--- src/rtl/branch_predictor.sv ---
// ----------------------------------------------------------------------------
// branch_predictor
//
// Direct-mapped branch target buffer with a 2-bit saturating counter per
// entry.  The fetch stage looks up fetch_pc combinationally.  The execute
// stage reports resolved conditional branches.  Those reports train the table
// and raise a one-cycle registered redirect when the carried-down prediction
// was wrong.
//
// Parameters
//   WIDTH    PC / datapath width in bits
//   ENTRIES  table depth (power of two, >= 2)
//
// Ports
//   clk              clock, all state changes on the rising edge
//   rst              asynchronous active-high reset
//   fetch_pc         PC being fetched this cycle
//   pred_taken       predicted direction for fetch_pc (combinational)
//   pred_target      predicted next PC for fetch_pc (combinational)
//   res_valid        a conditional branch resolves this cycle
//   res_pc           PC of the resolving branch
//   res_taken        actual branch outcome
//   res_target       computed branch target
//   res_pred_taken   prediction that travelled down the pipe with the branch
//   res_pred_target  predicted target that travelled with the branch
//   redirect_valid   one-cycle mispredict pulse (registered)
//   redirect_pc      corrected fetch PC (registered, holds between pulses)
// ----------------------------------------------------------------------------
module branch_predictor #(
   parameter int WIDTH   = 32,
   parameter int ENTRIES = 16
) (
   input  logic             clk,
   input  logic             rst,
   input  logic [WIDTH-1:0] fetch_pc,
   output logic             pred_taken,
   output logic [WIDTH-1:0] pred_target,
   input  logic             res_valid,
   input  logic [WIDTH-1:0] res_pc,
   input  logic             res_taken,
   input  logic [WIDTH-1:0] res_target,
   input  logic             res_pred_taken,
   input  logic [WIDTH-1:0] res_pred_target,
   output logic             redirect_valid,
   output logic [WIDTH-1:0] redirect_pc
);

   localparam int IDX   = $clog2(ENTRIES);
   localparam int TAG_W = WIDTH - IDX - 2;

   // ------------------------------------------------------------------------
   // Table state.  valid and the counters reset; tag and target do not need
   // to, because a cleared valid bit masks them.
   // ------------------------------------------------------------------------
   logic [ENTRIES-1:0] valid_reg;
   logic [ENTRIES-1:0] valid_next;
   logic [1:0]         ctr_reg    [ENTRIES];
   logic [1:0]         ctr_next   [ENTRIES];
   logic [TAG_W-1:0]   tag_reg    [ENTRIES];
   logic [WIDTH-1:0]   target_reg [ENTRIES];

   logic             redirect_valid_reg;
   logic             redirect_valid_next;
   logic [WIDTH-1:0] redirect_pc_reg;
   logic [WIDTH-1:0] redirect_pc_next;

   // Address split.  PC[1:0] never selects anything.
   logic [IDX-1:0]   fetch_idx;
   logic [TAG_W-1:0] fetch_tag;
   logic [IDX-1:0]   res_idx;
   logic [TAG_W-1:0] res_tag;
   logic             unused_low_bits;

   assign fetch_idx       = fetch_pc[IDX+1:2];
   assign fetch_tag       = fetch_pc[WIDTH-1:IDX+2];
   assign res_idx         = res_pc[IDX+1:2];
   assign res_tag         = res_pc[WIDTH-1:IDX+2];
   assign unused_low_bits = ^{fetch_pc[1:0], res_pc[1:0]};

   // ------------------------------------------------------------------------
   // Fetch-side lookup.  This path reads the registered table only, so an
   // update to the same index in the same cycle is not visible until the
   // next cycle.
   // ------------------------------------------------------------------------
   logic fetch_hit;

   assign fetch_hit   = valid_reg[fetch_idx] && (tag_reg[fetch_idx] == fetch_tag);
   assign pred_taken  = fetch_hit && ctr_reg[fetch_idx][1];
   assign pred_target = pred_taken ? target_reg[fetch_idx]
                                   : fetch_pc + WIDTH'(4);

   // ------------------------------------------------------------------------
   // Resolve-side update decision
   // ------------------------------------------------------------------------
   logic       res_hit;
   logic       ctr_we;     // counter / valid write at res_idx
   logic       entry_we;   // tag + target write at res_idx
   logic [1:0] res_ctr;
   logic [1:0] ctr_upd;

   assign res_hit = valid_reg[res_idx] && (tag_reg[res_idx] == res_tag);
   assign res_ctr = ctr_reg[res_idx];

   // A hit trains the counter in either direction.  A taken miss
   // (including a taken alias) takes the slot over.  A not-taken miss
   // leaves the table alone.
   assign ctr_we   = res_valid && (res_hit || res_taken);
   assign entry_we = res_valid && res_taken;

   always_comb begin
      ctr_upd = 2'b10;   // weakly taken for a freshly allocated entry
      if (res_hit) begin
         if (res_taken) begin
            ctr_upd = (res_ctr == 2'b11) ? 2'b11 : res_ctr + 2'd1;
         end else begin
            ctr_upd = (res_ctr == 2'b00) ? 2'b00 : res_ctr - 2'd1;
         end
      end
   end

   // Per-entry next state.  Only the entry addressed by res_idx can change.
   genvar gi;
   generate
      for (gi = 0; gi < ENTRIES; gi++) begin : g_entry
         logic sel;
         assign sel            = ctr_we && (res_idx == IDX'(gi));
         assign ctr_next[gi]   = sel ? ctr_upd : ctr_reg[gi];
         // An allocation sets valid.  A hit is already valid.
         assign valid_next[gi] = valid_reg[gi] | (sel & res_taken);
      end
   endgenerate

   // ------------------------------------------------------------------------
   // Mispredict detection.  A correct not-taken prediction never compares
   // targets, because the fall-through path was already fetched.
   // ------------------------------------------------------------------------
   logic mispredict;

   assign mispredict = res_valid &&
                       ((res_taken != res_pred_taken) ||
                        (res_taken && (res_pred_target != res_target)));

   always_comb begin
      redirect_valid_next = mispredict;
      redirect_pc_next    = redirect_pc_reg;
      if (mispredict) begin
         redirect_pc_next = res_taken ? res_target : res_pc + WIDTH'(4);
      end
   end

   // ------------------------------------------------------------------------
   // Resettable state
   // ------------------------------------------------------------------------
   always_ff @(posedge clk or posedge rst) begin
      if (rst) begin
         valid_reg          <= '0;
         redirect_valid_reg <= 1'b0;
         redirect_pc_reg    <= '0;
         for (int i = 0; i < ENTRIES; i++) begin
            ctr_reg[i] <= 2'b01;
         end
      end else begin
         valid_reg          <= valid_next;
         redirect_valid_reg <= redirect_valid_next;
         redirect_pc_reg    <= redirect_pc_next;
         for (int i = 0; i < ENTRIES; i++) begin
            ctr_reg[i] <= ctr_next[i];
         end
      end
   end

   // Tag and target storage is not reset.  An edge that arrives while rst is
   // still high must not write, so any update from that cycle is dropped
   // together with the cleared valid bits.
   always_ff @(posedge clk) begin
      if (!rst && entry_we) begin
         tag_reg[res_idx]    <= res_tag;
         target_reg[res_idx] <= res_target;
      end
   end

   assign redirect_valid = redirect_valid_reg;
   assign redirect_pc    = redirect_pc_reg;

endmodule

--- config.mk ---
export PLATFORM = ihp-sg13g2
export DESIGN_NAME = branch_predictor
export DESIGN_NICKNAME = d
export VERILOG_FILES = /design/src/rtl/branch_predictor.sv
export SDC_FILE = /design/constraint.sdc
export NUM_CORES = 1
export LEC_CHECK = 0
export BUFFER_PORTS_ARGS = -buffer_cell sg13g2_buf_2
export CORE_UTILIZATION = 62
export DETAILED_ROUTE_END_ITERATION = 6
export GPL_ROUTABILITY_DRIVEN = 1
export HOLD_SLACK_MARGIN = 0.02
export PLACE_DENSITY = 0.83
export SYNTH_ARGS = -nofsm -noshare
export SYNTH_HDL_FRONTEND = slang
export SYNTH_SLANG_ARGS = --single-unit
--- constraint.sdc ---
create_clock -name clk -period 3 [get_ports clk]
set_input_delay 0.15 -clock clk [delete_from_list [all_inputs] [get_ports clk]]
set_output_delay 0.15 -clock clk [all_outputs]
set_load 0.01 [all_outputs]
--- ihp-sg13g2_excerpts/config.mk ---
# From ihp-sg13g2/config.mk (excerpt)
# A value set with ?= is a default, which the design's own settings replace.
export DONT_USE_CELLS += \
sg13g2_lgcp_1 \
sg13g2_sighold \
sg13g2_slgcp_1 \
sg13g2_dfrbp_2
export CORE_MARGIN ?= 17.5
export PLACE_DENSITY ?= 0.65
export MIN_ROUTING_LAYER    ?= Metal2
export MAX_ROUTING_LAYER    ?= Metal5
--- ihp-sg13g2_excerpts/tech.lef ---
# From ihp-sg13g2/lef/sg13g2_tech.lef (excerpt)
LAYER Metal1
  TYPE ROUTING ;
  DIRECTION HORIZONTAL ;
  PITCH 0.42 ;
  WIDTH 0.16 ;
END Metal1
LAYER Metal2
  TYPE ROUTING ;
  DIRECTION VERTICAL ;
  PITCH 0.48 ;
  WIDTH 0.20 ;
END Metal2
LAYER Metal3
  TYPE ROUTING ;
  DIRECTION HORIZONTAL ;
  PITCH 0.42 ;
  WIDTH 0.20 ;
END Metal3
LAYER Metal4
  TYPE ROUTING ;
  DIRECTION VERTICAL ;
  PITCH 0.48 ;
  WIDTH 0.20 ;
END Metal4
LAYER Metal5
  TYPE ROUTING ;
  DIRECTION HORIZONTAL ;
  PITCH 0.42 ;
  WIDTH 0.20 ;
END Metal5
# From ihp-sg13g2/lef/sg13g2_stdcell.lef (excerpt)
SITE CoreSite
  CLASS CORE ;
  SIZE 0.48 BY 3.78 ;
END CoreSite
--- ihp-sg13g2_excerpts/setRC.tcl ---
# From ihp-sg13g2/setRC.tcl (excerpt)
# Resistance in kohm and capacitance in pF, per um of wire. Final timing uses extracted values instead.
set_layer_rc -layer Metal2 -resistance 2.53519E-03 -capacitance 1.69121E-04
set_layer_rc -layer Metal3 -resistance 1.54329E-03 -capacitance 1.82832E-04
set_layer_rc -layer Metal4 -resistance 6.31424E-04 -capacitance 1.66454E-04
set_layer_rc -layer Metal5 -resistance 6.84051E-04 -capacitance 8.57431E-05
set_wire_rc -signal -resistance 2.07259E-03 -capacitance 1.73072E-04
set_wire_rc -clock -resistance 2.48603E-03 -capacitance 1.44812E-04
--- ihp-sg13g2_excerpts/cells.lib ---
/* Parts of the Liberty data used for synthesis and timing (excerpt, values as in the source).
   Cells: for some kinds of gate, the type with the most instances after synthesis of the first run.
   It also covers part of the worst setup path after synthesis of the first run. Delay tables are
   given for some arcs of that path, cut to the rows and columns near its slews and loads. Where
   several tables fit an arc's edges, the slowest sets its delay; tables that set no delay on this
   path are left out. The other tables are samples, cut to their first index points. Everything else
   is left out. */
/* ihp-sg13g2/lib/sg13g2_stdcell_typ_1p20V_25C.lib */
library (sg13g2_stdcell_typ_1p20V_25C) {
  delay_model : table_lookup;
  capacitive_load_unit (1,pf);
  leakage_power_unit : "1pW";
  time_unit : "1ns";
  voltage_unit : "1V";
  nom_temperature : 25;
  nom_voltage : 1.2;
  operating_conditions (sg13g2_stdcell_typ_1p20V_25C) {
    process : 1;
    temperature : 25;
    voltage : 1.2;
  }
  lu_table_template (TIMING_DELAY_7x7ds1) {
    variable_1 : input_net_transition;
    variable_2 : total_output_net_capacitance;
  }
  power_lut_template (passive_POWER_7x1ds1) {
    variable_1 : input_transition_time;
  }
  cell (sg13g2_buf_1) {
    area : 7.2576;
    cell_leakage_power : 110.317;
    pin (X) {
      direction : "output";
      function : "A";
      max_capacitance : 0.3;
      timing () {
        related_pin : "A";
        timing_sense : positive_unate;
        timing_type : combinational;
        cell_rise (TIMING_DELAY_7x7ds1) {
          index_1 ("0.0186, 0.0966, 0.174");
          index_2 ("0.001, 0.0234");
          values ( \
            "0.0497009, 0.115315", \
            "0.0829743, 0.149228", \
            "0.103788, 0.170779" \
          );
        }
        cell_fall (TIMING_DELAY_7x7ds1) {
          index_1 ("0.0966, 0.174, 0.3294, 0.6408");
          index_2 ("0.001, 0.0234, 0.039");
          values ( \
            "0.0854813, 0.142136, 0.177085", \
            "0.105421, 0.163464, 0.198522", \
            "0.132725, 0.194589, 0.229552", \
            "0.16867, 0.237272, 0.27227" \
          );
        }
      }
    }
    pin (A) {
      direction : "input";
      capacitance : 0.00226339;
    }
  }
  cell (sg13g2_buf_2) {
    area : 9.072;
    pin (X) {
      direction : "output";
      function : "A";
      max_capacitance : 0.6;
      timing () {
        related_pin : "A";
        timing_sense : positive_unate;
        timing_type : combinational;
        cell_rise (TIMING_DELAY_7x7ds1) {
          index_1 ("0.0186, 0.0966, 0.174, 0.3294");
          index_2 ("0.001, 0.0468, 0.078");
          values ( \
            "0.0560683, 0.126202, 0.169967", \
            "0.0935084, 0.164723, 0.20844", \
            "0.117733, 0.190429, 0.234213", \
            "0.152792, 0.229717, 0.272788" \
          );
        }
      }
    }
    pin (A) {
      direction : "input";
      capacitance : 0.00261926;
    }
  }
  cell (sg13g2_dfrbpq_1) {
    area : 48.9888;
    cell_leakage_power : 510.516;
    pin (Q) {
      direction : "output";
      function : "IQ";
      max_capacitance : 0.3;
    }
    pin (CLK) {
      direction : "input";
      capacitance : 0.00276968;
      internal_power () {
        rise_power (passive_POWER_7x1ds1) {
          index_1 ("0.0186, 0.0966, 0.174");
          values ( \
            "0.0110468, 0.0106605, 0.0106869" \
          );
        }
      }
    }
    pin (D) {
      direction : "input";
      capacitance : 0.00141962;
    }
    pin (RESET_B) {
      direction : "input";
      capacitance : 0.00508666;
    }
    ff (IQ,IQN) {
      clear : "RESET_B'";
      clocked_on : "CLK";
      next_state : "D";
    }
  }
  cell (sg13g2_inv_1) {
    area : 5.4432;
    pin (Y) {
      direction : "output";
      function : "!(A)";
      max_capacitance : 0.3;
      timing () {
        related_pin : "A";
        timing_sense : negative_unate;
        timing_type : combinational;
        cell_rise (TIMING_DELAY_7x7ds1) {
          index_1 ("0.0186, 0.0966");
          index_2 ("0.18, 0.3");
          values ( \
            "0.518173, 0.849492", \
            "0.563548, 0.894211" \
          );
        }
      }
    }
    pin (A) {
      direction : "input";
      capacitance : 0.00286745;
    }
  }
  cell (sg13g2_mux2_1) {
    area : 18.144;
    cell_leakage_power : 246.339;
    pin (X) {
      direction : "output";
      function : "(!S*A0)+(S*A1)";
      max_capacitance : 0.3;
      timing () {
        related_pin : "S";
        timing_sense : negative_unate;
        timing_type : combinational;
        when : "(A0 * !A1)";
        cell_fall (TIMING_DELAY_7x7ds1) {
          index_1 ("0.0966, 0.174");
          index_2 ("0.001, 0.0234");
          values ( \
            "0.171992, 0.237997", \
            "0.193266, 0.259153" \
          );
        }
      }
    }
    pin (A0) {
      direction : "input";
      capacitance : 0.00278055;
    }
    pin (A1) {
      direction : "input";
      capacitance : 0.00288461;
    }
    pin (S) {
      direction : "input";
      capacitance : 0.00505031;
    }
  }
  cell (sg13g2_nand2_1) {
    area : 7.2576;
    pin (Y) {
      direction : "output";
      function : "!(A*B)";
      max_capacitance : 0.3;
      timing () {
        related_pin : "A";
        timing_sense : negative_unate;
        timing_type : combinational;
        cell_fall (TIMING_DELAY_7x7ds1) {
          index_1 ("1.263, 2.5074");
          index_2 ("0.001, 0.0234");
          values ( \
            "0.142924, 0.458353", \
            "0.191579, 0.617376" \
          );
        }
      }
    }
    pin (A) {
      direction : "input";
      capacitance : 0.00288593;
    }
    pin (B) {
      direction : "input";
      capacitance : 0.00297812;
    }
  }
  cell (sg13g2_nor2_1) {
    area : 7.2576;
    pin (Y) {
      direction : "output";
      function : "!(A+B)";
      max_capacitance : 0.3;
      timing () {
        related_pin : "B";
        timing_sense : negative_unate;
        timing_type : combinational;
        cell_rise (TIMING_DELAY_7x7ds1) {
          index_1 ("0.0186, 0.0966");
          index_2 ("0.001, 0.0234");
          values ( \
            "0.0354437, 0.167884", \
            "0.0583183, 0.203188" \
          );
        }
      }
    }
    pin (A) {
      direction : "input";
      capacitance : 0.00304068;
    }
    pin (B) {
      direction : "input";
      capacitance : 0.00291906;
    }
  }
  cell (sg13g2_xnor2_1) {
    area : 14.5152;
    cell_leakage_power : 194.767;
    pin (Y) {
      direction : "output";
      function : "!(A^B)";
      max_capacitance : 0.3;
    }
    pin (A) {
      direction : "input";
      capacitance : 0.00562179;
    }
    pin (B) {
      direction : "input";
      capacitance : 0.00508831;
    }
  }
}
Word level (Yosys, flattened, before mapping)
Memory sizes are Yosys's and may differ from the RTL's.
Cells that the tools add are included.

operators by class
  $add $sub $neg = 4
  multipliers = 0
  div/mod/pow operators = 0
  order comparisons = 4
  eq/ne operators = 20
  shifts and indexed selects = 0
  multiplexer cells = 18
  bitwise gates (word level) = 34
  reductions and logical operators = 29

operators by type and width
  operator                 count
  $add A32 B3 Y32 const B  2
  $mux W32                 2
  $eq A26 B26 Y1           2
  $eq A4 B4 Y1 const B     8
  $ne A32 B32 Y1           1
  $logic_and A1 B1 Y1      24
  $and A1 B1 Y1            16
  $bmux W2 S4              2
  $eq A4 B3 Y1 const B     4
  $mux W2                  8
  $or A1 B1 Y1             16
  $ge A5 B5 Y1 const B     2
  $lt A4 B5 Y1 const B     2
  $not A4 Y5               2
  $bmux W1 S4              2
  $eq A4 B2 Y1 const B     2
  $eq A4 B1 Y1 const B     1
  $logic_not A4 Y1         1
  $mux W1                  4
  $add A2 B1 Y2 const B    1
  $eq A2 B2 Y1 const B     1
  $logic_not A2 Y1         1
  $logic_or A1 B1 Y1       2
  $sub A2 B1 Y2 const B    1
  other kinds (2)          2

word-level totals
  bits in registers = 81
  latch bits = 0
  RAM bits = 928
  ROM bits = 0
  logic and storage cells = 130
  memories = 2

memories
  name        depth  width  read ports  clocked after memory_dff  write ports  RTL line  RTL
  target_reg  16     32     1           0                         1            60        logic [WIDTH-1:0] target_reg [ENTRIES];
  tag_reg     16     26     2           0                         1            59        logic [TAG_W-1:0] tag_reg [ENTRIES];

Longest topological paths before layout
Gate-level depths: netlist of the first run.

  depth in word-level cells = 8
  mapped depth = 16

Worst setup path before layout of the first run
Ideal clock, no wire load.

  kind = input -> register
  start = input port rst
  end = memory tag_reg[7][11] (netlist name)
  data arrival time = 2400 ps
  data required time = 2878 ps
  setup slack = 478 ps
  stages on the path = 9
  path buffers = 5
  cells stage by stage = inv_1 -> nand2_1 -> buf_1 -> buf_2 -> nor2_1 -> buf_1 -> buf_2 -> buf_2 -> mux2_1

between the ends
  word-level cells in the longest chain between the ends = 4

ends and longest elaborated chain
  what                           RTL line  RTL
  from (decl)                    34        input logic rst,
  $logic_not A1 Y1               176       if (!rst && entry_we) begin
  $logic_and A1 B1 Y1            176
  $mux W1                        176
  $mux W1 (not written as such)  177       tag_reg[res_idx] <= res_tag;
  to (decl)                      59

Every way passes these cells.

Worst setup path in the final report of the first run
  start = input port fetch_pc[3]
  end = output port pred_target[28]

between the ends
  word-level cells in the longest chain between the ends = 6

ends and longest elaborated chain
  what                                                     RTL line  RTL
  from (decl)                                              35        input logic [WIDTH-1:0] fetch_pc,
  branches (longest 5 deep; another with $mem_v2 Z16 W26)  --
  $mux W32 (*)                                             89        assign pred_target = pred_taken ? target_reg[fetch_idx]
  to (decl)                                                37        output logic [WIDTH-1:0] pred_target,

Mark *: on every way between the ends. The select of a mux whose other input is x is not followed.

The excerpt's cells in the synthesized netlist of the first run
instances and area
  cell                           count  area (µm²)
  mux2_1                         1035   18779.0
  dfrbpq_1                       1009   49429.7
  buf_1                          269    1952.3
  xnor2_1                        109    1582.2
  buf_2                          105    952.6
  nand2_1                        105    762.0
  nor2_1                         86     624.2
  inv_1                          63     342.9
  types not in the excerpt (25)  922    21345.7
  total                          3703   95770.6

Cell delays on the worst setup path before layout of the first run
Ideal clock, no wire load.

launch
  kind = input -> register
  input arrival = 0.1500 ns

arc by arc
  cell     timing arc  edges       input slew (ns)  load (pF)  arc delay (ns)  arrival at the output (ns)
  inv_1    A->Y        fall->rise  0.0000           0.4158     1.1586          1.3086
  nand2_1  A->Y        rise->fall  1.6767           0.0022     0.1785          1.4871
  buf_1    A->X        fall->fall  0.1877           0.0196     0.1564          1.6435
  buf_2    A->X        fall->fall  0.0716           0.0284     0.1231          1.7666
  nor2_1   B->Y        fall->rise  0.0565           0.0023     0.0545          1.8212
  buf_1    A->X        rise->rise  0.0488           0.0095     0.0877          1.9089
  buf_2    A->X        rise->rise  0.0496           0.0461     0.1404          2.0493
  buf_2    A->X        rise->rise  0.1029           0.0510     0.1727          2.2219
  mux2_1   S->X        rise->fall  0.1130           0.0014     0.1778          2.3997

end of the path
  data arrival time = 2.3997 ns
  data required time = 2.8777 ns
  setup slack = 0.4780 ns

==> impl_results.md, run 1 <==
- Status: complete, but fails checks
- Failing checks: fanout limit
- Metal3 routed WL: 102,000 microns
- Residual DRC count: 0
- Share of the yosys chip area belonging to registers: 0.516
- Metal4 WL: 13,300 microns
- Max clock buf depth: 4
- Pwr dens: 335 mW/mm^2
- Cell Count, Final, Fillers Out: 5,184
- HP Class: in -> reg
- H-Tree Depth: 5
- Setup tns final: 0 ns
- CTS buffer count: 176
- Yosys cell types: 33
- Crit path max-delay family: buffers and inverters
- Critical path buffers and inverters: 7
- Via Count: 36,100
- Vias in the first global route: 36,800
- Startpoint Class: input pin
- Primary FF master, synth: dfrbpq_1
- Lkg Pwr: 3350 nW
- CTS Sinks: 1,009
- Synth Warn #: 1
- Wl on Metal2: 111,000 microns
- Die X: 428 microns
- Peak VDD IR: 8330 uV
- ANT nets after route: 0
- CP arrival: 2.76 ns
- CP Max Fanout: 7
- Placer Congestion: 0.577
- Highest clock rate: 343 MHz
- RSZ-0062 raised after global routing: no
- Initial core utilization: 0.626
- Pre-antenna DRT Iters: 5
- Area leader, netlist: dfrbpq_1
- Worst slew pin tran: 0.718 ns
- Skew final: 0.0107 ns
- Critical Path RT: 2.85 ns
- Largest register FFs: 512
- Worst-path clk slew: 0.02 ns
- GRT Residual Overflow: 0
- Clock Latency Late Sink: 0.41 ns
- Setup crit end kind: primary output
- Setup Crit Path Kind: in -> out
- Synthesized area: 0.0958 sq mm
- Flops & latches, synth: 1,009
- Sequential cell area: 0.0494 sq mm
- Initial detailed-routing violation count: 2,862
- Fin. max-slew vios: 0
- Post-synth top cells: 1,035 x mux2_1, 1,009 x dfrbpq_1, 394 x mux4_1
- Final setup vio count: 0
- Input/output buffers: 198
- Share of layout cells above drive strength 1: 0.0996
- Final net count: 5,315
- Fin crit period: 2.91 ns
- Hold Vio Cnt, Final: 0
- Tot GR Track Use: 0.157
- First-pass GRT wire length: 321,000 microns
- Worst path slowest cell: mux4_1
- DP Cell Count: 4,959
- Most common cell in the netlist: mux2_1
- Number of max-cap violations: 0
- Critical path cell sequence: buf_2, buf_1, buf_2, mux4_1, mux4_1, xnor2_1, nand4_1, nor4_1, nand3_1, buf_4, buf_1, buf_1, mux2_1, buf_2
- Final Cycle Share: 0.971
- Cell row count: 103
- Worst path max stage delay: 0.34 ns
- Avg Cell Area, Syn: 25.9 sq um
- DP Wirelength: 170,000 microns
- Multi-input gate area: 0.0417 sq mm
- Slew headroom: 0.714
- Post-synth top area share: 0.516
- Wirelength per Cell: 43.8 microns
- N_taps: 0
- Area Growth Syn to Fin: 19.0%
- DIE AREA: 0.183 sq mm
- Vias per inst: 6.96
- Cells after Synth: 3,703
- Fill cells: 5,616
- Max-fanout violation count: 1
- Largest net degree at the start of global routing: 17
- Root buffer cell: buf_16
- Top Metal Used: Metal5
- Die Y: 428 microns
- Core area: 0.153 sq mm
- IO Pins: 199
- Top post-synthesis cells by area: dfrbpq_1 52%, mux2_1 20%, mux4_1 16%, buf_1 2.0%, xnor2_1 1.7%
- Drt total wl: 227,000 microns
- Initial antenna violation count: 1
- CTS tree: done
routing by layer:
| layer | vias up | global-route usage |
|---|---|---|
| Metal2 | 17400 | 0.369 |
| Metal1 | 17000 | - |
| Metal3 | 1549 | 0.253 |
| Metal4 | 57 | 0.0119 |
| Metal5 | - | 0.00284 |
area by class of cell:
cell class | count | area share
repair buffers | 819 | 0.0667
clock inverters | 1 | 0.0000478
tie cells | 928 | 0.0591
inverters | 64 | 0.00307
multi-input cells | 2184 | 0.366
diodes | 1 | 0.0000478
flip-flops and latches | 1009 | 0.434
clock buffers | 178 | 0.0709
worst reg2reg max path, stage by stage (launching register included):
cell	delay (ns)
dfrbpq_1	0.20
mux2_1	0.13
mux4_1	0.28
nand2_1	0.07
o21ai_1	0.09
o21ai_1	0.23
buf_1	0.14
nand4_1	0.10
buf_1	0.14
nor4_2	0.29
and2_1	0.23
buf_1	0.20
a221oi_1	0.13
repair_timing:
action                                 4_1_cts  5_1_grt
setup buffers                                0        1
setup endpoints to repair                    0       10
endpoints found under the hold margin       84        0
resized for setup                            0        1
hold buffers                                44        0
cells in the final DEF (no fill, tap or decap), types with 3 or more instances in the layout:
cell           count
nor3_1            34
tiehi            928
buf_2            271
nor4_2             3
buf_1            442
buf_16           178
and4_1            10
nand3_1           34
nor2_1            86
xnor2_1          109
nand4_1           37
a21oi_1           45
nand2b_1          25
xor2_1            23
inv_1             64
buf_8             35
nor2b_1           25
nor4_1            15
dfrbpq_1        1009
o21ai_1           60
a22oi_1           18
or2_1              3
and3_1             5
dlygate4sd3_1     44
nand2_1          105
and2_1            25
mux4_1           394
buf_4             27
mux2_1          1035
a21o_1            19
a221oi_1          71
power by group:
part           internal (mW)  switching, mW
clock network           8.64           4.28
logic                   2.18           1.66
registers               20.5          0.824
logic make-up after synthesis:
| family | count (synthesis) | share of synthesized area |
|---|---|---|
| and+or+nand+nor | 410 | 0.0375 |
| muxes | 1429 | 0.353 |
| xor gates and xnor gates | 132 | 0.0200 |
| AOI/OAI and AO/OA | 213 | 0.0253 |
| buffers and inverters | 509 | 0.0481 |
| DFF | 1009 | 0.516 |
| other | 1 | 0.0000758 |
metrics by stage:
stage                util  hold slack (ns)  worst slack [ns]  cell area, sq um  power, mW
finish              0.745           0.0831            0.0879            114000       38.1
global route        0.745           0.0290          0.000267            114000       38.9
CTS                 0.745           0.0255             0.146            114000       37.9
detailed placement  0.688            0.290            0.0368            105000       25.1
global placement    0.688            0.285            0.0373            105000       25.0
floorplan               -            0.269             0.478            102000       23.9
final timing paths:
check,start,endpoint,slack (ns),depth (start not counted)
max reg2reg,tag_reg[2][16]$_DFFE_PP_,ctr_reg[23]$_DFFE_PP0P_,0.63,12
max in group asynchronous,rst,ctr_reg[6]$_DFFE_PP1P_,1.74,6
min in group asynchronous,rst,redirect_pc[23]$_DFFE_PP0P_,0.14,2
min,res_pc[7],tag_reg[13][1]$_DFFE_PP_,0.08,2
min reg2reg,valid_reg[13]$_DFF_PP0_,valid_reg[13]$_DFF_PP0_,0.30,1
max,fetch_pc[3],pred_target[28],0.09,14
Power figures use the tool's default switching activity.
==> run 2, diff against run 1 <==
--- a/config.mk
+++ b/config.mk
@@ -9,8 +9,10 @@
 export CORE_UTILIZATION = 62
 export DETAILED_ROUTE_END_ITERATION = 6
 export GPL_ROUTABILITY_DRIVEN = 1
+export GPL_TIMING_DRIVEN = 0
 export HOLD_SLACK_MARGIN = 0.02
 export PLACE_DENSITY = 0.83
+export SETUP_SLACK_MARGIN = 0.1
 export SYNTH_ARGS = -nofsm -noshare
 export SYNTH_HDL_FRONTEND = slang
 export SYNTH_SLANG_ARGS = --single-unit
==> run 2 against run 1 <==
Compared with the run above:
- the flow still finishes with violations (fanout limit)
- non-clock buffer count up 150
- count of clock-buffer cells in the layout unchanged
- register-to-register slack worse by 0.08 ns
- clock power about the same
- critical path depth up 2
- largest cell class unchanged
==> impl_results.md, run 2 (synthesis results as in run 1) <==
- Skew final: 0.0107 ns
- Metal3 routed WL: 131,000 microns
- Status: complete, but fails checks
- Critical Path RT: 3.28 ns
- GRT Residual Overflow: 0
- Final Cycle Share: 0.990
- HP Class: in -> reg
- Stages on the worst setup path: 16
- Pwr dens: 333 mW/mm^2
- R2R Path End: ctr_reg[20]$_DFFE_PP1P_
- Clock Latency Late Sink: 0.41 ns
- Pre-antenna DRT Iters: 5
- First-pass GRT wire length: 372,000 microns
- Initial antenna violation count: 1
- Initial detailed-routing violation count: 3,632
- Final setup vio count: 0
- N_taps: 0
- CTS tree: done
- CP Max Fanout: 8
- Placer Congestion: 0.587
- Placed Area: 0.106 sq mm
- Max-fanout violation count: 1
- Fill cells: 5,633
- Setup crit end kind: flop
- Fin. max-slew vios: 0
- Via Count: 38,400
- Crit path max-delay family: buffers and inverters
- Critical path cell sequence: buf_2, inv_1, buf_2, buf_1, buf_1, nand2_1, buf_1, buf_2, buf_1, nor2_1, buf_1, buf_2, buf_2, buf_2, buf_1, mux2_1
- Root buffer cell: buf_16
- Worst path max stage delay: 0.36 ns
- Core area: 0.153 sq mm
- Critical path buffers and inverters: 13
- DP Worst Slack: -1.48 ns
- Largest net degree at the start of global routing: 17
- CP endpoint: target_reg[4][26]$_DFFE_PP_
- Residual DRC count: 0
- Fin crit period: 2.97 ns
- Hold Vio Cnt, Final: 0
- DIE AREA: 0.183 sq mm
- RSZ-0062 raised after global routing: no
- Commonest non-fill, non-tap cell in the layout: mux2_1
- Cell Count, Final, Fillers Out: 5,333
- Final net count: 5,465
- Worst-path clk slew: 0.02 ns
- Sequential cell area: 0.0494 sq mm
- DP Cell Count: 5,115
- Startpoint Class: input pin
- FF-to-FF setup slack: 0.55 ns
- CTS buffer count: 176
- ANT nets after route: 0
- Reg2reg start: tag_reg[11][9]$_DFFE_PP_
- Top Metal Used: Metal5
- H-Tree Depth: 5
- Die Y: 428 microns
- Final instance area: 0.115 sq mm
- Slew headroom: 0.721
- Multi-input gate area: 0.0418 sq mm
- Share of layout cells above drive strength 1: 0.113
- Input/output buffers: 118
- Setup Crit Path Kind: in -> reg
- Cells on worst reg2reg path: 13
- DP Wirelength: 216,000 microns
- Vias in the first global route: 38,300
- Die X: 428 microns
- IO Pins: 199
- Area Growth Syn to Fin: 20.5%
- Worst path slowest cell: buf_1
- Critical Path Start: rst
- Initial core utilization: 0.626
- Hold_sp: res_pc[10]
- Wl on Metal2: 117,000 microns
- Number of max-cap violations: 0
- Highest clock rate: 337 MHz
- Tot GR Track Use: 0.190
- Vias per inst: 7.21
- Diode count: 0
- Post-route setup slack: 0.0303 ns
- Most frequent cells in the layout: 1,035 x mux2_1, 1,009 x dfrbpq_1, 928 x tiehi
- Drt total wl: 277,000 microns
- Cell row count: 103
- Max clock buf depth: 4
- CP arrival: 3.25 ns
- Metal4 WL: 23,500 microns
- Wirelength per Cell: 51.9 microns
- Failing checks: fanout limit
- Lkg Pwr: 3260 nW
- CTS Sinks: 1,009
- Peak VDD IR: 5110 uV
- Worst slew pin tran: 0.698 ns
- Largest register FFs: 512
-- run 2: changes by cell type in the layout (fill, tap and decap cells not counted), sizes merged --
cell	delta
antennanp	-1
buf	+163
dlygate4sd3	-13
-- run 2: cell type report --
type / count / share of cell area
flip-flops and latches: 1009 / 0.428
multi-input cells: 2184 / 0.362
clock buffers: 178 / 0.0700
tie cells: 928 / 0.0584
repair buffers: 524 / 0.0411
plain buffers: 445 / 0.0371
inverters: 64 / 0.00303
clock inverters: 1 / 0.0000472
-- run 2: worst register-to-register path, stage by stage (launching register included) --
cell	delay [ns]
dfrbpq_1	0.21
mux4_1	0.18
mux2_1	0.24
inv_1	0.07
a221oi_1	0.15
nand4_1	0.15
a21o_1	0.17
nor4_2	0.30
buf_2	0.22
and2_1	0.13
buf_8	0.08
buf_4	0.09
buf_1	0.19
a221oi_1	0.12
-- run 2: worst min path at each step --
| stage | slack [ns] | endpoint | depth (start not counted) |
|---|---|---|---|
| 6_report | 0.1 | tag_reg[3][4]$_DFFE_PP_ | 3 |
| 5_1_grt | 0.02 | tag_reg[4][4]$_DFFE_PP_ | 3 |
| 4_1_cts | 0.03 | tag_reg[4][4]$_DFFE_PP_ | 3 |
| 3_5_place_dp | 0.29 | valid_reg[6]$_DFF_PP0_ | 1 |
| 3_3_place_gp | 0.28 | valid_reg[14]$_DFF_PP0_ | 2 |
| 2_1_floorplan | 0.27 | valid_reg[14]$_DFF_PP0_ | 2 |
-- run 2: timing repair --
item	CTS	global route
pin swaps	1	9
setup buffers	0	8
setup endpoints to repair	281	238
cloned	0	0
hold buffers	31	0
resized for setup	100	58
hold endpoints to repair	43	0
-- run 2: per-layer routing --
metal / vias up / track usage
Metal1: 17300 / -
Metal2: 18400 / 0.402
Metal3: 2473 / 0.329
Metal4: 210 / 0.0272
Metal5: - / 0.00934
-- run 2: report_power, final --
part / total [mW] / switching (mW) / internal, mW
registers: 21.3 / 0.810 / 20.5
logic: 4.14 / 1.91 / 2.24
clock network: 13.0 / 4.35 / 8.64
-- run 2: per-stage QoR --
stage / setup TNS [ns] / hold WS, ns / util / total power [mW]
after floorplan: 0 / 0.269 / - / 23.9
after global placement: -498.72 / 0.284 / 0.677 / 25.0
after detailed placement: -209.91 / 0.291 / 0.695 / 25.3
after CTS: 0 / 0.0282 / 0.753 / 38.1
after global routing: 0 / 0.0228 / 0.755 / 39.1
final: 0 / 0.0959 / 0.755 / 38.5
==> run 3, diff against run 2 <==
--- a/config.mk
+++ b/config.mk
@@ -6,12 +6,14 @@
 export NUM_CORES = 1
 export LEC_CHECK = 0
 export BUFFER_PORTS_ARGS = -buffer_cell sg13g2_buf_2
-export CORE_UTILIZATION = 62
+export CELL_PAD_IN_SITES_DETAIL_PLACEMENT = 0
+export CELL_PAD_IN_SITES_GLOBAL_PLACEMENT = 2
+export CORE_UTILIZATION = 47
 export DETAILED_ROUTE_END_ITERATION = 6
 export GPL_ROUTABILITY_DRIVEN = 1
 export GPL_TIMING_DRIVEN = 0
 export HOLD_SLACK_MARGIN = 0.02
-export PLACE_DENSITY = 0.83
+export PLACE_DENSITY_LB_ADDON = 0.1
 export SETUP_SLACK_MARGIN = 0.1
 export SYNTH_ARGS = -nofsm -noshare
 export SYNTH_HDL_FRONTEND = slang
==> run 3 against run 2 <==
Compared with the run above:
- the flow still finishes with violations (fanout limit)
- count of clock-buffer cells in the layout is the same
- register-to-register slack improved by 0.12 ns
- die area grew 29%
- largest cell class unchanged
==> impl_results.md, run 3 (synthesis results as in run 1) <==
- Drt total wl: 301,000 microns
- Clock share of power: 0.340
- Vias per inst: 6.79
- Setup crit end kind: flop
- Flop pwr share: 0.552
- Total design power: 38.6 mW
- DP Wirelength: 241,000 microns
- Number of max-cap violations: 0
- Fin. max-slew vios: 0
- Max-fanout violation count: 1
- Core area: 0.203 sq mm
- Status: complete, but fails checks
- IO Pins: 199
- Initial antenna violation count: 3
- Largest net degree at the start of global routing: 17
- Die X: 486 microns
- Worst-path clk slew: 0.02 ns
- Commonest non-fill, non-tap cell in the layout: mux2_1
- Final Cycle Share: 0.969
- Min Hold Slack: 0.117 ns
- Initial detailed-routing violation count: 2,550
- DP Worst Slack: -1.58 ns
- Area Growth Syn to Fin: 20.7%
- Hold Vio Cnt, Final: 0
- Pre-antenna DRT Iters: 5
- Via Count: 36,300
- Final instance area: 0.116 sq mm
- Metal3 routed WL: 154,000 microns
- Skew final: 0.0141 ns
- R2R Path End: ctr_reg[3]$_DFFE_PP0P_
- Clock Latency Late Sink: 0.42 ns
- Initial core utilization: 0.472
- GRT Residual Overflow: 0
- Fin crit period: 2.91 ns
- Utilization after layout: 0.570
- Lkg Pwr: 6260 nW
- Metal4 WL: 9320 microns
- Startpoint Class: input pin
- RSZ-0062 raised after global routing: yes
- CP Max Fanout: 8
- Tot GR Track Use: 0.161
- Cell row count: 119
- Root buffer cell: buf_16
- Pwr dens: 334 mW/mm^2
- Wl on Metal2: 134,000 microns
- Final net count: 5,473
- Cell Count, Final, Fillers Out: 5,342
- CTS Sinks: 1,009
- HP Class: in -> async
- CTS tree: done
- Most frequent cells in the layout: 1,035 x mux2_1, 1,009 x dfrbpq_1, 928 x tiehi
- Critical Path RT: 3.29 ns
- Sw Ratio: 0.185
- Psw: 7.15 mW
- H-Tree Depth: 5
- Die Y: 486 microns
- CTS buffer count: 176
- Setup Crit Path Kind: in -> reg
- Vias in the first global route: 37,700
- Setup tns final: 0 ns
- Residual DRC count: 0
- Peak VDD IR: 12,400 uV
- Comb pwr share: 0.108
- Post-route setup slack: 0.0919 ns
- Final setup vio count: 0
- Highest clock rate: 344 MHz
- ANT nets after route: 0
- CP arrival: 3.20 ns
- Placed Area: 0.106 sq mm
- Largest register FFs: 512
- First-pass GRT wire length: 396,000 microns
- Share of layout cells above drive strength 1: 0.115
- DIE AREA: 0.237 sq mm
- Placer Congestion: 0.543
- Max clock buf depth: 4
- Critical Path Start: res_pc[4]
- Input/output buffers: 118
- Worst slew pin tran: 0.669 ns
- FF-to-FF setup slack: 0.67 ns
- DP Cell Count: 5,116
- Wirelength per Cell: 56.3 microns
- Int Pwr: 31.4 mW
- Cells on worst reg2reg path: 12
- N_taps: 0
- Failing checks: fanout limit
- Slew headroom: 0.733
- Reg2reg start: tag_reg[10][24]$_DFFE_PP_
[run 3: changes by cell type in the layout (fill, tap and decap cells not counted), sizes merged]
cell         delta
antennanp       +1
dlygate4sd3     +8
[run 3: worst max-delay path: stages]
cell and delay, ns:
buf_16 0.05, buf_1 0.30, inv_1 0.23, nor2_1 0.09
buf_2 0.27, nand2_2 0.25, nor2_1 0.12, buf_1 0.29
buf_2 0.24, buf_1 0.39, buf_2 0.28, buf_2 0.28
mux2_1 0.22
[run 3: what timing repair did]
item                                   in CTS  in global routing
hold buffers                               39                  0
gates cloned                                0                  0
pin swaps                                   5                 11
gates resized for setup                   127                 55
endpoints found under the hold margin      53                  0
setup endpoints to repair                 289                241
setup buffers                               4                  3
[run 3: power groups by stage]
stage / combinational [mW] / clock (mW) / sequential [mW]
after floorplan: 2.80 / 0 / 21.1
after global placement: 3.84 / 0 / 21.4
after detailed placement: 4.02 / 0 / 21.4
after CTS: 4.09 / 13.0 / 21.3
after global routing: 4.40 / 13.5 / 21.4
final: 4.18 / 13.1 / 21.3
[run 3: metal layers]
layer / vias up / GRT usage / share of wire
Metal4: 82 / 0.00388 / 0.031
Metal5: - / 0.00697 / 0.012
Metal2: 17800 / 0.335 / 0.45
Metal3: 1107 / 0.298 / 0.51
Metal1: 17300 / - / -
[run 3: worst max path at each step]
stage | endpoint | slack [ns] | cells past startpoint
floorplan | tag_reg[7][11]$_DFFE_PP_ | 0.48 | 9
global placement | tag_reg[11][22]$_DFFE_PP_ | -1.04 | 10
detailed placement | ctr_reg[24]$_DFFE_PP1P_ | -1.58 | 21
CTS | target_reg[2][13]$_DFFE_PP_ | 0.01 | 15
global route | tag_reg[12][24]$_DFFE_PP_ | 0.1 | 14
finish | tag_reg[6][22]$_DFFE_PP_ | 0.09 | 13
[run 3: layout make-up]
| cell class | instances | area, sq um |
|---|---|---|
| flip-flops and latches | 1009 | 49400 |
| repair buffers | 532 | 4870 |
| tie cells | 928 | 6740 |
| inverters | 64 | 350 |
| clock buffers | 178 | 8070 |
| diodes | 1 | 5.44 |
| fillers | 10100 | 87100 |
| plain buffers | 445 | 4310 |
| clock inverters | 1 | 5.44 |
| multi-input cells | 2184 | 41800 |
